[src/rtl/kim_hazard_ctrl_p.sv]
// kim_hazard_ctrl_p: hazard, flush, forwarding and MDU sequencing control
// for a 5-stage MIPS pipeline (IF/ID/EX/MEM/WB).
//
// Ports:
//   clk, rst_n          rising-edge clock, synchronous active-low reset
//   id_rs, id_rt        source indices of the instruction in ID
//   id_mdu_req          ID holds mult/multu/div/divu
//   id_mdu_read         ID holds mfhi/mflo
//   ex_rt, ex_rd_dst    EX rt index and destination index
//   ex_reg_write        EX writes the register file
//   ex_mem_read         EX is a load
//   ex_branch_taken     branch/jump resolved taken in EX
//   mem_rd_dst          MEM destination index
//   mem_reg_write       MEM writes the register file
//   stall_pc/stall_ifid hold PC and IF/ID
//   bubble_idex         load a NOP into ID/EX
//   flush_ifid          clear IF/ID
//   fwd_a/fwd_b         00 regfile, 01 MEM/WB, 10 EX/MEM
//   mdu_start           one-cycle MDU start pulse
//   mdu_busy            MDU operation in progress
//   mdu_done            registered pulse when the MDU result is valid
//
// Build option: define KIM_FWD_EN to enable operand forwarding. Without it,
// forwarding selects stay 00 and RAW dependences on EX/MEM stall instead.
module kim_hazard_ctrl_p #(
    parameter int REG_ADDR_WIDTH = 5,
    parameter int MDU_LATENCY    = 32,
    parameter int CNT_WIDTH      = 8
) (
    input  logic                      clk,
    input  logic                      rst_n,
    input  logic [REG_ADDR_WIDTH-1:0] id_rs,
    input  logic [REG_ADDR_WIDTH-1:0] id_rt,
    input  logic                      id_mdu_req,
    input  logic                      id_mdu_read,
    input  logic [REG_ADDR_WIDTH-1:0] ex_rt,
    input  logic [REG_ADDR_WIDTH-1:0] ex_rd_dst,
    input  logic                      ex_reg_write,
    input  logic                      ex_mem_read,
    input  logic                      ex_branch_taken,
    input  logic [REG_ADDR_WIDTH-1:0] mem_rd_dst,
    input  logic                      mem_reg_write,
    output logic                      stall_pc,
    output logic                      stall_ifid,
    output logic                      bubble_idex,
    output logic                      flush_ifid,
    output logic [1:0]                fwd_a,
    output logic [1:0]                fwd_b,
    output logic                      mdu_start,
    output logic                      mdu_busy,
    output logic                      mdu_done
);

    typedef enum logic {
        S_IDLE,
        S_BUSY
    } state_e;

    state_e                 state_q, state_d;
    logic [CNT_WIDTH-1:0]   cnt_q, cnt_d;
    logic                   done_q, done_d;

    logic                   busy;
    logic                   hz_lu;
    logic                   hz_mdu;
    logic                   hz_raw;
    logic                   any_stall;
    logic                   start_ok;
    logic [1:0]             fwd_a_raw;
    logic [1:0]             fwd_b_raw;

    // Register 0 is hardwired, so it never matches a producer.
    function automatic logic hit(
        input logic [REG_ADDR_WIDTH-1:0] dst,
        input logic [REG_ADDR_WIDTH-1:0] src
    );
        return (dst != '0) && (dst == src);
    endfunction

`ifdef KIM_FWD_EN
    // EX/MEM is the younger producer, so it wins over MEM/WB.
    function automatic logic [1:0] fwd_sel(
        input logic [REG_ADDR_WIDTH-1:0] src
    );
        if (ex_reg_write && hit(ex_rd_dst, src))
            return 2'b10;
        else if (mem_reg_write && hit(mem_rd_dst, src))
            return 2'b01;
        else
            return 2'b00;
    endfunction
`else
    function automatic logic live_dep(
        input logic [REG_ADDR_WIDTH-1:0] src
    );
        return (ex_reg_write && hit(ex_rd_dst, src)) ||
               (mem_reg_write && hit(mem_rd_dst, src));
    endfunction
`endif

    // State register
    always_ff @(posedge clk) begin
        if (!rst_n) begin
            state_q <= S_IDLE;
            cnt_q   <= '0;
            done_q  <= 1'b0;
        end else begin
            state_q <= state_d;
            cnt_q   <= cnt_d;
            done_q  <= done_d;
        end
    end

    // Hazard detection
    always_comb begin
        busy   = (state_q == S_BUSY);
        hz_lu  = ex_mem_read && (hit(ex_rt, id_rs) || hit(ex_rt, id_rt));
        hz_mdu = busy && (id_mdu_read || id_mdu_req);
`ifdef KIM_FWD_EN
        hz_raw    = 1'b0;
        fwd_a_raw = fwd_sel(id_rs);
        fwd_b_raw = fwd_sel(id_rt);
`else
        hz_raw    = live_dep(id_rs) || live_dep(id_rt);
        fwd_a_raw = 2'b00;
        fwd_b_raw = 2'b00;
`endif
        any_stall = hz_lu || hz_mdu || hz_raw;
        // Start only when the mult really leaves ID this cycle.
        start_ok  = !busy && id_mdu_req && !any_stall && !ex_branch_taken;
    end

    // Next-state logic
    always_comb begin
        state_d = state_q;
        cnt_d   = cnt_q;
        done_d  = 1'b0;
        unique case (state_q)
            S_IDLE: begin
                if (start_ok) begin
                    state_d = S_BUSY;
                    cnt_d   = CNT_WIDTH'(MDU_LATENCY - 1);
                end
            end
            S_BUSY: begin
                if (cnt_q == '0) begin
                    state_d = S_IDLE;
                    done_d  = 1'b1;
                end else begin
                    cnt_d = cnt_q - CNT_WIDTH'(1);
                end
            end
            default: state_d = S_IDLE;
        endcase
    end

    // Outputs, all forced low while reset is held
    always_comb begin
        stall_pc    = 1'b0;
        stall_ifid  = 1'b0;
        bubble_idex = 1'b0;
        flush_ifid  = 1'b0;
        fwd_a       = 2'b00;
        fwd_b       = 2'b00;
        mdu_start   = 1'b0;
        mdu_busy    = 1'b0;
        mdu_done    = 1'b0;
        if (rst_n) begin
            // A taken branch makes the ID instruction wrong-path,
            // so it overrides any stall.
            priority case (1'b1)
                ex_branch_taken: begin
                    flush_ifid  = 1'b1;
                    bubble_idex = 1'b1;
                end
                any_stall: begin
                    stall_pc    = 1'b1;
                    stall_ifid  = 1'b1;
                    bubble_idex = 1'b1;
                end
                default: ;
            endcase
            fwd_a     = fwd_a_raw;
            fwd_b     = fwd_b_raw;
            mdu_start = start_ok;
            mdu_busy  = busy;
            mdu_done  = done_q;
        end
    end

endmodule

[config.mk]
export PLATFORM = asap7
export DESIGN_NAME = kim_hazard_ctrl_p
export DESIGN_NICKNAME = d
export VERILOG_FILES = /design/src/rtl/kim_hazard_ctrl_p.sv
export SDC_FILE = /design/constraint.sdc
export NUM_CORES = 1
export LEC_CHECK = 0
export BUFFER_PORTS_ARGS = -buffer_cell BUFx4_ASAP7_75t_R
export CAP_MARGIN = 20
export CORE_MARGIN = 1.2
export CORE_UTILIZATION = 39
export CORNER = BC
export DETAILED_ROUTE_END_ITERATION = 10
export MAX_ROUTING_LAYER = M5
export PLACE_DENSITY = 0.73
export SETUP_SLACK_MARGIN = 15.0
export SYNTH_ARGS = -nofsm -noshare
export SYNTH_HDL_FRONTEND = slang
export SYNTH_SLANG_ARGS = --single-unit
[constraint.sdc]
# times in ps, capacitances in fF
create_clock -name clk -period 320 [get_ports clk]
set_clock_uncertainty 20 [all_clocks]
set_input_delay 96 -clock clk [delete_from_list [all_inputs] [get_ports clk]]
set_output_delay 96 -clock clk [all_outputs]
set_load 2 [all_outputs]
# Word-level counts from Yosys, hierarchy flattened
# Cells that the tools add are included.
[totals] ramBits=0 output_inout_bits=11 n_memories=0 reg_bits=10 latch_bits=0 mem_bits_ro=0
[classes] n_addsub=1 shift=0 reduce_logical=31 eq_ne=8 div_mod_pow=0 order_cmp=0 n_bitwise=1 n_mux=17 n_mul=0
[ops] operator="$eq 5x5->1" n=6
[ops] operator="$mux 8" n=2
[ops] operator="$pmux 8 s2" n=1
[ops] operator="$logic_and 1x1->1" n=15
[ops] operator="$reduce_bool 5->1" n=3
[ops] operator="$mux 1" n=13
[ops] operator="$logic_not 8->1" n=1
[ops] operator="$sub 8x1->8 const B" n=1
[ops] operator="$logic_or 1x1->1" n=7
[ops] operator="$ne 2x2->1 const B" n=2
[ops] operator="$reduce_and 2->1" n=2
[ops] operator="$logic_not 1->1" n=3
[ops] operator="$pmux 1 s2" n=1
[ops] operator="$not 1->1" n=1

# Depth between registers and ports, before layout
[logic_depth] depth_word=11 depth_mapped=7

# Least setup slack after synthesis
# Ideal clock, no wire load.
[synth_timing] kind="input to output" from="input ex_rt[2]" to="output stall_pc" setup_slack_ps=-23.9 required_ps=204.0 cell_stages=7 arrival_ps=227.9 path_cell_list="XOR2x2 > OR5x1 > AO21x1 > AND4x2 > OR3x1 > INVx1 > BUFx2"
[synth_via] elab_chain_len=9 word_cells_on_any_way=12
[synth_rtl] element="start: declaration" line="36" rtl="input logic [REG_ADDR_WIDTH-1:0] ex_rt,"
[synth_rtl] element="$eq 5x5->1 / $reduce_bool 5->1 (equally long branches)" line="77" rtl="return (dst != '0) && (dst == src);"
[synth_rtl] element="$logic_and 1x1->1" line="77"
[synth_rtl] element="$logic_or 1x1->1 *" line="117" rtl="hz_lu = ex_mem_read && (hit(ex_rt, id_rs) || hit(ex_rt, id_rt));"
[synth_rtl] element="$logic_and 1x1->1 *" line="117"
[synth_rtl] element="$logic_or 1x1->1 * (2 in a row)" line="128" rtl="any_stall = hz_lu || hz_mdu || hz_raw;"
[synth_rtl] element="$mux 1 * (3 in a row)"
[synth_rtl] element="end: declaration" line="43" rtl="output logic stall_pc,"
# Every way passes the cells marked *; elsewhere a longest branch is shown, timed or not.

# Worst setup path after layout
[layout_timing] from="input id_rt[4]" to="output stall_pc"
[layout_via] elab_chain_len=9 word_cells_on_any_way=17
[layout_rtl] element="start: declaration" line="33" rtl="input logic [REG_ADDR_WIDTH-1:0] id_rt,"
[layout_rtl] element="$eq 5x5->1" line="77"
[layout_rtl] element="$logic_and 1x1->1" line="77"
[layout_rtl] element="$logic_or 1x1->1 (tied with other cells)" line="117"
[layout_rtl] element="$logic_and 1x1->1 / $logic_or 1x1->1 (equally long branches)" line="117, 96"
[layout_rtl] element="$logic_or 1x1->1, on equally long branches" line="128, 124"
[layout_rtl] element="$logic_or 1x1->1 *" line="128"
[layout_rtl] element="$mux 1 * (2 in a row)" line="171" rtl="priority case (1'b1)"
[layout_rtl] element="$mux 1 *" line="168" rtl="if (rst_n) begin"
# Marks and branches as above.

==> reports/metrics.cfg <==
[global_route]
grt_overflow = 0
grt_pass1_wl_um = 584
grt_use_total_pct = 7.72
grt_pass1_vias = 1280
grt_max_degree = 15

[critical_path]
rrSetupSlack_ps = 96
startpoint_type = input port
rr_worst_depth = 6
critPathCaptureType = primary output
crit_arrival_ps = 234
worstSetupEndpoint = stall_pc
r2r-end = cnt_q[3]$_SDFFE_PN0P_
worstReg2RegStart = cnt_q[0]$_SDFFE_PN0P_
crit_start = id_rt[4]
worstPathRequired_ps = 204
crit_fanout = 4
critPathKind = in -> out

[finish]
drive_above_1_share_pct = 61.2
final_common_cell = XOR2x2
layout_common_cells = 30 x XOR2x2, 14 x BUFx6f, 11 x INVx1, 11 x BUFx4f
diodes = 0
nets = 204
syn_to_final_growth_pct = 45.9

[logic_synthesis]
ys_types = 28
syn_inst = 126
syn_area_um2 = 15.7
synth_ff_type = DFFHQNx1
yosys_warnings = 1
postSynthAreaPerCell_um2 = 0.125
yosysSeqAreaShare_pct = 18.5
ys_ff_latch = 10
async_flop_share_pct = 0

[route]
drt_wl_total_um = 360
vias = 1279
drc = 0
drt-pass1-iter-count = 2
postRouteAntennaNets = 0
drt_iter0_drc = 19
post_drt_wl_per_cell_um = 1.68
post_drt_via_cell_ratio = 5.98

[sta]
finalHoldViolations = 0
finalMaxSlewViolations = 0
fmax_mhz = 2860
tightest_slew_ps = 39.4
fin_ws_ps = -30.1
slew_headroom_pct = 87.7
setup_violations = 4
min_period_ps = 350
setup_tns_ps = -107
fin_crit_sh_pct = 109
rsz0062_at_grt = true

[placed_design]
place.gp.congestion = 0.546
place_hpwl_um = 303
portBuffers = 39

[die]
initial_utilization_pct = 42.3
core_um2 = 37.2
die_y_um = 8.75
die_area_um2 = 76.6
num_io_pins = 44
num_rows = 22
die_w_um = 8.75

[power]
p_total_uw = 217
p_per_area_nw_per_um2 = 9480
p_leak_nw = 17.5
ir_drop_uv = 1850

[clock_tree]
cts_hold_buf = 0
cts_num_sinks = 10
cts_buffers = 3
cts_max_path_buffers = 2
clk_pin_slew_ps = 15
root_buffer = BUFx2
cts_max_level = 1
tritoncts = built
insertion_delay_ps = 29

[outcome]
status = finished, violations left
violations = negative setup slack

[flow_run]
drv_cap = 0

[hold_path]
hold_path_class = reg -> reg

## metal layers
layer,share of wire [%],up-vias,GRT usage (%),wire length [um]
M1,-,517,-,-
M2,40,645,13.4,144
M3,44,82,10.6,158
M4,7.2,35,1.76,26
M5,8.6,0,3.27,31
M6,0,0,-,0
M7,0,-,-,0
## area by class of cell
type | count | area, um2
Clock buffer | 4 | 0.335
Fill cell | 178 | 14.3
Inverter | 12 | 0.539
Multi-Input combinational cell | 96 | 11.7
Sequential cell | 10 | 2.92
Tap cell | 44 | 1.28
Tie cell | 4 | 0.175
Timing Repair Buffer | 44 | 5.98
## report_power, final
group          internal, mW  switching, mW
registers            0.0560        0.00677
logic                0.0764         0.0415
clock network        0.0201         0.0167
total                 0.152         0.0650
## how the worst min path moves through the flow
stage / start / end / slack [ps] / cells after the start
6_report: cnt_q[7]$_SDFFE_PN0P_ / cnt_q[7]$_SDFFE_PN0P_ / 24 / 1
5_1_grt: cnt_q[7]$_SDFFE_PN0P_ / cnt_q[7]$_SDFFE_PN0P_ / 27 / 1
4_1_cts: cnt_q[7]$_SDFFE_PN0P_ / cnt_q[7]$_SDFFE_PN0P_ / 24 / 1
3_5_place_dp: cnt_q[7]$_SDFFE_PN0P_ / cnt_q[7]$_SDFFE_PN0P_ / 24 / 1
3_3_place_gp: cnt_q[7]$_SDFFE_PN0P_ / cnt_q[7]$_SDFFE_PN0P_ / 23 / 1
2_1_floorplan: cnt_q[7]$_SDFFE_PN0P_ / cnt_q[7]$_SDFFE_PN0P_ / 22 / 1
## worst max-delay path, cell delays in order
cell and delay, ps:
BUFx12f 10, XOR2x2 18, OR5x1 33, AO21x1 17
AND4x2 16, OR3x1 22, INVx2 9, BUFx6f 13
## sequential cells by signal, summed over array words and instances, names as in the netlist
register and flops:
busy 1, cnt_q 8, done_q 1
## per-stage QoR
step,cells,cell area (um2),setup slack [ps],hold slack (ps),utilization (%)
after floorplan,129,15.9,-19.3,21.7,-
after global placement,209,21.0,-42.3,22.8,56.3
after detailed placement,209,21.0,-42.9,24.2,56.3
after CTS,214,22.8,-30.4,24.3,61.2
after global routing,214,22.9,-34.5,27.0,61.7
final,214,22.9,-30.1,24.5,61.7
## timing repair
item                                    in CTS  in global routing
setup buffers                                1                  0
gates resized for setup                     50                  3
pin swaps                                   34                  6
endpoints found under the setup margin       4                  4
## cells by family (layout without fill, tap and decap cells)
family                 Yosys count  after routing  synth area share, %
other                            1              4                0.278
AND/OR/NAND/NOR                 43             43                 27.2
AO/OA/AOI/OAI                   21             21                 14.7
buffers and inverters           19             60                 6.67
flip-flops                      10             10                 18.5
XOR/XNOR                        32             32                 32.6
## Yosys cell counts, types with 2 or more instances
master | count | area (um2)
DFFHQNx1 | 10 | 2.92
AND2x2 | 5 | 0.437
XOR2x2 | 30 | 4.81
NAND2x1 | 9 | 0.787
OR3x1 | 2 | 0.175
OA211x2 | 2 | 0.233
AOI21x1 | 2 | 0.233
AO221x1 | 2 | 0.292
AND3x1 | 9 | 0.787
XNOR2x2 | 2 | 0.321
INVx1 | 12 | 0.525
AO21x1 | 4 | 0.350
AND4x2 | 2 | 0.233
OR5x1 | 9 | 1.05
OA21x2 | 8 | 0.816
BUFx2 | 6 | 0.437
(Power assumes the default switching activity.)
